<file path="config.mk">
export PLATFORM = ihp-sg13g2
export DESIGN_NAME = mvm_flat
export DESIGN_NICKNAME = d
export VERILOG_FILES = /design/src/rtl/mvm_pkg.sv /design/src/rtl/mvm_if.sv /design/src/rtl/mvm_mac.sv /design/src/rtl/mvm.sv /design/src/flat_wrapper.sv
export SDC_FILE = /design/constraint.sdc
export NUM_CORES = 1
export LEC_CHECK = 0
export ABC_AREA = 1
export BUFFER_PORTS_ARGS = -buffer_cell sg13g2_buf_2
export CAP_MARGIN = 20
export CORE_MARGIN = 24
export CORE_UTILIZATION = 35
export CTS_BUF_LIST = sg13g2_buf_4 sg13g2_buf_8
export DETAILED_ROUTE_END_ITERATION = 7
export GPL_TIMING_DRIVEN = 1
export PLACE_DENSITY = 0.48
export SYNTH_ARGS = -nofsm -noshare
export SYNTH_HDL_FRONTEND = slang
export SYNTH_HIERARCHICAL = 1
export SYNTH_SLANG_ARGS = --single-unit
</file>
<file path="constraint.sdc">
create_clock -name i_clk_mvm -period 5.45 [get_ports i_clk_mvm]
set_input_delay 0.2725 -clock i_clk_mvm [delete_from_list [all_inputs] [get_ports i_clk_mvm]]
set_output_delay 0.2725 -clock i_clk_mvm [all_outputs]
set_load 0.02 [all_outputs]
</file>
<file path="src/rtl/mvm_pkg.sv">
// Shared definitions for the serial-weight matrix-vector multiplier:
// default dimensions, FSM state encoding and data/accumulator word types.
package mvm_pkg;

    localparam int MVM_N  = 4;
    localparam int MVM_DW = 4;
    localparam int MVM_AW = 2 * MVM_DW + $clog2(MVM_N);

    typedef enum logic {
        IDLE = 1'b0,
        RUN  = 1'b1
    } state_t;

    typedef logic [MVM_DW-1:0] data_t;
    typedef logic [MVM_AW-1:0] acc_t;

endpackage

</file>
<file path="src/rtl/mvm_if.sv">
// Bus bundle between the activation/weight source and the mvm block.
// The master drives start, activations and weights; the slave (mvm)
// returns the busy flag and the row results.
interface mvm_if
    import mvm_pkg::*;
#(
    parameter int N  = MVM_N,
    parameter int DW = MVM_DW
);

    logic          i_start_mvm;
    logic [DW-1:0] i_x_bn      [N];
    logic [DW-1:0] i_w_mvm;
    logic          o_ismvm;
    logic [DW-1:0] o_wx_result [N];

    modport master (
        output i_start_mvm,
        output i_x_bn,
        output i_w_mvm,
        input  o_ismvm,
        input  o_wx_result
    );

    modport slave (
        input  i_start_mvm,
        input  i_x_bn,
        input  i_w_mvm,
        output o_ismvm,
        output o_wx_result
    );

endinterface

</file>
<file path="src/rtl/mvm_mac.sv">
// One unsigned multiply-accumulate lane. The accumulator clears on i_clr
// and adds i_x*i_w when i_en is high. o_acc_nxt is the value the register
// will take at the next edge, so the parent can capture a finished row on
// the same edge the last product is added.
module mvm_mac
    import mvm_pkg::*;
#(
    parameter int DW = MVM_DW,
    parameter int AW = MVM_AW
) (
    input  logic          i_clk,
    input  logic          i_rst,
    input  logic          i_clr,
    input  logic          i_en,
    input  logic [DW-1:0] i_x,
    input  logic [DW-1:0] i_w,
    output logic [AW-1:0] o_acc_nxt
);

    logic [AW-1:0]   r_acc;
    logic [2*DW-1:0] w_prod;

    assign w_prod    = {{DW{1'b0}}, i_x} * {{DW{1'b0}}, i_w};
    assign o_acc_nxt = i_en ? (r_acc + AW'(w_prod)) : r_acc;

    // Accumulator register: clear at operation start, add product when enabled.
    always_ff @(posedge i_clk or posedge i_rst) begin
        if (i_rst) begin
            r_acc <= '0;
        end else if (i_clr) begin
            r_acc <= '0;
        end else if (i_en) begin
            r_acc <= o_acc_nxt;
        end
    end

endmodule

</file>
<file path="src/rtl/mvm.sv">
// Serial-weight matrix-vector multiplier. Latches an N-element activation
// vector on start, consumes N*N weights row-major (one per clock) and
// publishes N row dot products on the edge the last weight is taken.
// Optional macro MVM_SATURATE_EN: saturate results to all-ones instead of
// truncating to the low DW bits.
module mvm
    import mvm_pkg::*;
#(
    parameter int N  = MVM_N,
    parameter int DW = MVM_DW
) (
    input  logic i_clk_mvm,
    input  logic i_rst_mvm,
    mvm_if.slave bus
);

    localparam int AW = 2 * DW + $clog2(N);
    localparam int IW = $clog2(N * N);
    localparam int RW = $clog2(N);
    localparam logic [IW-1:0] LAST_IDX = IW'(N * N - 1);

    state_t        r_state;
    state_t        w_state_nxt;
    logic [IW-1:0] r_idx;
    logic [DW-1:0] r_x      [N];
    logic [DW-1:0] r_result [N];
    logic [AW-1:0] w_acc_nxt [N];
    logic [RW-1:0] w_row;
    logic [RW-1:0] w_col;
    logic [DW-1:0] w_xsel;
    logic          w_start;
    logic          w_run;
    logic          w_last;

    // Accumulated row sum reduced to an output word.
    function automatic logic [DW-1:0] fmt_result(input logic [AW-1:0] a);
`ifdef MVM_SATURATE_EN
        if (a[AW-1:DW] != '0) begin
            return {DW{1'b1}};
        end
        return a[DW-1:0];
`else
        return a[DW-1:0];
`endif
    endfunction

    // Row/column of the weight currently on i_w_mvm.
    assign w_row  = RW'(r_idx / IW'(N));
    assign w_col  = RW'(r_idx % IW'(N));
    assign w_xsel = r_x[w_col];

    assign bus.o_ismvm = w_run;

    // State register.
    always_ff @(posedge i_clk_mvm or posedge i_rst_mvm) begin
        if (i_rst_mvm) begin
            r_state <= IDLE;
        end else begin
            r_state <= w_state_nxt;
        end
    end

    // Next-state and control decode; start is only honoured in IDLE.
    always_comb begin
        w_state_nxt = r_state;
        w_start     = 1'b0;
        w_run       = 1'b0;
        w_last      = 1'b0;
        case (r_state)
            IDLE: begin
                if (bus.i_start_mvm) begin
                    w_start     = 1'b1;
                    w_state_nxt = RUN;
                end
            end
            RUN: begin
                w_run = 1'b1;
                if (r_idx == LAST_IDX) begin
                    w_last      = 1'b1;
                    w_state_nxt = IDLE;
                end
            end
            default: w_state_nxt = IDLE;
        endcase
    end

    // Weight index and activation capture.
    always_ff @(posedge i_clk_mvm or posedge i_rst_mvm) begin
        if (i_rst_mvm) begin
            r_idx <= '0;
            r_x   <= '{default: '0};
        end else if (w_start) begin
            r_idx <= '0;
            r_x   <= bus.i_x_bn;
        end else if (w_run) begin
            r_idx <= r_idx + 1'b1;
        end
    end

    // Result register: loaded only when the final weight is consumed.
    always_ff @(posedge i_clk_mvm or posedge i_rst_mvm) begin
        if (i_rst_mvm) begin
            r_result <= '{default: '0};
        end else if (w_last) begin
            for (int i = 0; i < N; i++) begin
                r_result[i] <= fmt_result(w_acc_nxt[i]);
            end
        end
    end

    // One MAC lane per row; only the current row's lane is enabled.
    for (genvar g = 0; g < N; g++) begin : g_lane
        mvm_mac #(
            .DW(DW),
            .AW(AW)
        ) u_mac (
            .i_clk    (i_clk_mvm),
            .i_rst    (i_rst_mvm),
            .i_clr    (w_start),
            .i_en     (w_run && (w_row == RW'(g))),
            .i_x      (w_xsel),
            .i_w      (bus.i_w_mvm),
            .o_acc_nxt(w_acc_nxt[g])
        );
        assign bus.o_wx_result[g] = r_result[g];
    end

endmodule

</file>
<file path="src/flat_wrapper.sv">
// flat-port wrapper written by rule: the top's interface ports become plain ports
module mvm_flat import mvm_pkg::*;
#(
    parameter int N  = MVM_N,
    parameter int DW = MVM_DW
)
  (i_clk_mvm, i_rst_mvm, bus_i_start_mvm, bus_i_x_bn, bus_i_w_mvm, bus_o_ismvm, bus_o_wx_result);
  mvm_if #(.N(N), .DW(DW)) bus_i ();
  input  logic i_clk_mvm;
  input  logic i_rst_mvm;
  input wire logic [$bits(bus_i.i_start_mvm)-1:0] bus_i_start_mvm;
  input wire logic [$bits(bus_i.i_x_bn)-1:0] bus_i_x_bn;
  input wire logic [$bits(bus_i.i_w_mvm)-1:0] bus_i_w_mvm;
  output wire logic [$bits(bus_i.o_ismvm)-1:0] bus_o_ismvm;
  output wire logic [$bits(bus_i.o_wx_result)-1:0] bus_o_wx_result;
  assign bus_i.i_start_mvm = bus_i_start_mvm;
  assign bus_i.i_x_bn = {>>{bus_i_x_bn}};
  assign bus_i.i_w_mvm = bus_i_w_mvm;
  assign bus_o_ismvm = bus_i.o_ismvm;
  assign bus_o_wx_result = {>>{bus_i.o_wx_result}};
  mvm #(.N(N), .DW(DW)) u_core (.i_clk_mvm(i_clk_mvm), .i_rst_mvm(i_rst_mvm), .bus(bus_i));
endmodule
</file>
==> results.sh, run 1 <==
export IMPL_relSlewSlack=0.811
export IMPL_drc=0
export IMPL_ant_nets=0
export IMPL_holdBufCountCts=0
export IMPL_grtUsageTotal=0.0510
export IMPL_path_clk_slew_ns=0.03
export IMPL_drv_cap=0
export IMPL_firstDrtPassIters=4
export IMPL_finalCriticalPeriod_ns=2.40
export IMPL_min_path_type="in2reg"
export IMPL_drv_fanout=0
export IMPL_drt_iter0_drc=127
export IMPL_syn_instance_count=564
export IMPL_numCtsBuffers=9
export IMPL_io_pins=40
export IMPL_die_w_um=190
export IMPL_die_y_um=190
export IMPL_nets=651
export IMPL_design_area_um2=7660
export IMPL_portBuffers=39
export IMPL_n_tap_cell=0
export IMPL_critPathMaxFanout=8
export IMPL_skew_ns=0.00284
export IMPL_post_cts_repair_setup_buffers=0
export IMPL_tns_ns=0
export IMPL_clockBufferDepth=2
export IMPL_postPlaceCellArea_um2=7430
export IMPL_grt_start_max_net_pins=9
export IMPL_layout_common_cells="nand2_1 (101), nand3_1 (89), inv_1 (80)"
export IMPL_initial_utilization=0.365
export IMPL_tightest_slew_ns=0.473
export IMPL_core_area_um2=19200
export IMPL_setup_viol_count_final=0
export IMPL_dp_hpwl_mm=10.8
export IMPL_cts_sinks=53
export IMPL_grt_pass1_wl_mm=21.7
export IMPL_clock_latency_ns=0.17
export IMPL_cts_tree="done"
export IMPL_diodes=0
export IMPL_viasPerCell=5.53
export IMPL_layout_commonest_cell="nand2_1"
export IMPL_synth_area_um2=7020
export IMPL_end_kind="flip-flop"
export IMPL_timing_final_crit_share=0.440
export IMPL_dieArea_um2=35900
export IMPL_routabilityCongestion=0.482
export IMPL_syn_nets=587
export IMPL_arrival_ns=2.45
export IMPL_grt_ovfl_total=0
export IMPL_status="finished clean"
export IMPL_rsz0062_at_grt="no"
export IMPL_wl_per_cell_um=21.2
export IMPL_critical_path_class="reg2reg"
export IMPL_fmax_mhz=417
export IMPL_yosysWarnings=8
export IMPL_cts_root_buf="buf_8"
export IMPL_cp_required_ns=5.51
export IMPL_drt_total_wl_mm=13.4
export IMPL_cp_start_kind="flip-flop"
export IMPL_area_growth_syn_to_layout_pct=9.18
export IMPL_drv_slew=0
export IMPL_final_core_util=0.399
export IMPL_fp_row_count=36
export IMPL_antenna_found_initial=0
export IMPL_htreeDepth=3
export IMPL_synth_area_per_cell_um2=12.4
export IMPL_vias=3477
export IMPL_cts_resized=0
export IMPL_drive_above_1_share=0.188
export IMPL_hold_violations=0
export IMPL_grt_pass1_vias=3660
[through the flow]
step	hold slack [ns]	cells	setup WS [ns]
after floorplan	0.267	564	3.21
after global placement	0.278	617	3.07
after detailed placement	0.281	617	3.04
after CTS	0.261	629	3.03
after global routing	0.264	629	2.75
final	0.272	629	3.05
[routing by layer]
metal | wire, um | track usage | vias up
Metal1 | - | - | 1927
Metal2 | 6560 | 0.112 | 1533
Metal3 | 6750 | 0.0934 | 17
Metal4 | 39 | 0 | 0
Metal5 | 0 | 0 | -
[flip-flops by register name, indices dropped and copies added, names as in the netlist]
register                   flops
u_core/bus.o_wx_result        16
u_core/g_lane.u_mac/r_acc     16
u_core/r_idx                   4
u_core/r_state                 1
u_core/r_x                    16
[final cells by class]
class | count | area [um^2]
clock buffers | 9 | 212
clock inverters | 3 | 16.3
fillers | 1278 | 11500
inverters | 86 | 499
multi-input cells | 412 | 3790
flip-flops and latches | 53 | 2600
repair buffers | 66 | 550
[worst paths after layout]
kind / depth (start not counted) / to / slack, ns / startpoint
setup / recovery: 22 / u_core/bus.o_wx_result[15] / 3.05 / u_core/r_idx[0]
hold / removal: 3 / u_core/r_x[10] / 0.27 / bus_i_x_bn[10]
setup reg to reg: 22 / u_core/bus.o_wx_result[15] / 3.05 / u_core/r_idx[0]
hold reg to reg: 2 / u_core/r_x[15] / 0.29 / u_core/r_x[15]
max in group asynchronous: 4 / u_core/r_x[15] / 4.48 / i_rst_mvm
min in group asynchronous: 2 / u_core/g_lane[1].u_mac/r_acc[1] / 0.43 / i_rst_mvm
[critical path: stages (launching register included)]
cell      delay (ns)
dfrbpq_1        0.23
buf_1           0.19
nand2_1         0.10
inv_1           0.05
nor3_1          0.04
nor2_1          0.15
buf_1           0.27
nand2_2         0.10
nand2_2         0.05
nand2_1         0.08
nand2_1         0.05
nand3_1         0.10
nand3_1         0.09
nand3_1         0.09
nand3_1         0.06
nand2_1         0.07
nand2_1         0.04
nor2b_1         0.12
xnor2_1         0.11
nand2_1         0.08
nand2_1         0.07
nand3_1         0.10
nand2_1         0.06
Power of run 1 is left out: the tool's default activity adds up to more than one toggle a clock period on the data nets, which glitch-free logic cannot reach.
==> run 2: changes to the inputs <==
- PLACE_DENSITY: 0.48 -> 0.5
- clock period: 5.45 -> 2.1 ns (I/O delays scaled with it)
==> results.sh, run 2 (synthesis results as in run 1) <==
export IMPL_status="finished clean"
export IMPL_routabilityCongestion=0.480
export IMPL_grt_start_max_net_pins=9
export IMPL_r2r_setup_slack_ns=0.06
export IMPL_end_kind="flip-flop"
export IMPL_drc=0
export IMPL_nets=679
export IMPL_die_w_um=190
export IMPL_relSlewSlack=0.843
export IMPL_wl_per_cell_um=20.3
export IMPL_timing_final_crit_share=0.969
export IMPL_design_area_um2=8190
export IMPL_min_path_type="in2reg"
export IMPL_layout_common_cells="nand3_1 (89), nand2_1 (77), nand2_2 (76)"
export IMPL_rr_startpoint="u_core/r_idx[0]"
export IMPL_critPathLaunch="u_core/r_idx[0]"
export IMPL_die_y_um=190
export IMPL_cts_tree="done"
export IMPL_skew_ns=0.00191
export IMPL_holdBufCountCts=0
export IMPL_n_tap_cell=0
export IMPL_nFillCells=1258
export IMPL_cp_start_kind="flip-flop"
export IMPL_worstRegToRegCells=23
export IMPL_ant_nets=0
export IMPL_clock_latency_ns=0.18
export IMPL_dp_hpwl_mm=10.9
export IMPL_hold_violations=0
export IMPL_drt_total_wl_mm=13.4
export IMPL_drv_slew=0
export IMPL_drive_above_1_share=0.275
export IMPL_drv_cap=0
export IMPL_firstDrtPassIters=4
export IMPL_dieArea_um2=35900
export IMPL_cp_endpoint="u_core/bus.o_wx_result[15]"
export IMPL_htreeDepth=3
export IMPL_io_pins=40
export IMPL_finalCriticalPeriod_ns=2.04
export IMPL_critical_path_class="reg2reg"
export IMPL_diodes=0
export IMPL_cp_required_ns=2.16
export IMPL_fp_row_count=36
export IMPL_portBuffers=39
export IMPL_initial_utilization=0.365
export IMPL_arrival_ns=2.10
export IMPL_cts_sinks=53
export IMPL_grtUsageTotal=0.0509
export IMPL_area_growth_syn_to_layout_pct=16.7
export IMPL_rsz0062_at_grt="yes"
export IMPL_tightest_slew_ns=0.394
export IMPL_grt_pass1_vias=3705
export IMPL_fmax_mhz=491
export IMPL_drv_fanout=0
export IMPL_core_area_um2=19200
export IMPL_cts_root_buf="buf_8"
export IMPL_postPlaceCellArea_um2=7600
export IMPL_critPathMaxFanout=8
export IMPL_viasPerCell=5.44
export IMPL_layout_commonest_cell="nand3_1"
export IMPL_clockBufferDepth=2
export IMPL_grt_ovfl_total=0
export IMPL_numCtsBuffers=9
export IMPL_antenna_found_initial=0
export IMPL_drt_iter0_drc=132
export IMPL_grt_pass1_wl_mm=21.7
export IMPL_vias=3571
export IMPL_setup_viol_count_final=0
export IMPL_path_clk_slew_ns=0.03
export IMPL_r2r_end="u_core/bus.o_wx_result[15]"
export IMPL_multi_input_area_um2=3960
export IMPL_seq_area_um2=2600
## run 2: cell types whose count changed in the layout (fill, tap and decap cells not counted), moves of 7 or more
cell and delta:
buf_1 +14, nor2b_1 -8, nand2_1 -24, nor2b_2 +8, nor2_2 +7, buf_8 +7
nand2_2 +24, nor2_1 -7
## run 2: metal layers
layer | track usage | wire length (um)
Metal2 | 0.120 | 7110
Metal4 | 0 | 24
Metal3 | 0.0869 | 6220
Metal5 | 0 | 0
## run 2: timing repair
| action | in CTS | in global routing |
|---|---|---|
| setup endpoints to repair | 0 | 16 |
| gates resized for setup | 0 | 60 |
| setup buffers | 0 | 12 |
## run 2: worst min path at each step
| stage | startpoint | end | slack, ns | cells after the start |
|---|---|---|---|---|
| CTS | bus_i_x_bn[0] | u_core/r_x[0] | 0.09 | 3 |
| finish | bus_i_x_bn[7] | u_core/r_x[7] | 0.10 | 3 |
| detailed placement | u_core/bus.o_wx_result[14] | u_core/bus.o_wx_result[14] | 0.28 | 2 |
| floorplan | bus_i_x_bn[11] | u_core/r_x[11] | 0.22 | 2 |
| global placement | u_core/bus.o_wx_result[4] | u_core/bus.o_wx_result[4] | 0.28 | 2 |
| global route | bus_i_x_bn[7] | u_core/r_x[7] | 0.09 | 3 |
## run 2: final cells by class
class | count | share of cell area
clock buffer | 9 | 0.0259
multi-input combinational | 412 | 0.483
inverter | 86 | 0.0621
timing repair buffer | 94 | 0.109
clock inverter | 3 | 0.00199
sequential | 53 | 0.317
## run 2: through the flow
stage / TNS [ns] / hold slack (ns) / worst slack (ns) / cells / utilization
5_1_grt: -0.573 / 0.0870 / -0.101 / 657 / 0.426
3_3_place_gp: 0 / 0.278 / 0.0695 / 633 / 0.396
4_1_cts: 0 / 0.0909 / 0.00265 / 645 / 0.408
3_5_place_dp: 0 / 0.281 / 0.0249 / 633 / 0.396
6_report: 0 / 0.104 / 0.0645 / 657 / 0.426
2_1_floorplan: 0 / 0.215 / 0.106 / 564 / -
## run 2: worst max-delay path: stages (launching register included)
cell,delay [ns]
dfrbpq_2,0.22
buf_8,0.10
nand2_2,0.06
inv_2,0.03
nor3_2,0.03
nor2_2,0.13
buf_8,0.13
buf_1,0.08
nand2_2,0.05
inv_2,0.03
nand2_2,0.06
nand3_1,0.06
nand3_1,0.11
nand3_1,0.08
nand3_1,0.11
nand3_1,0.07
nand2_2,0.06
nand2_2,0.03
nor2b_2,0.10
xnor2_1,0.10
nand2_1,0.09
nand2_2,0.05
nand3_1,0.08
nand2_1,0.04
Power of run 2 is left out for the same reason.
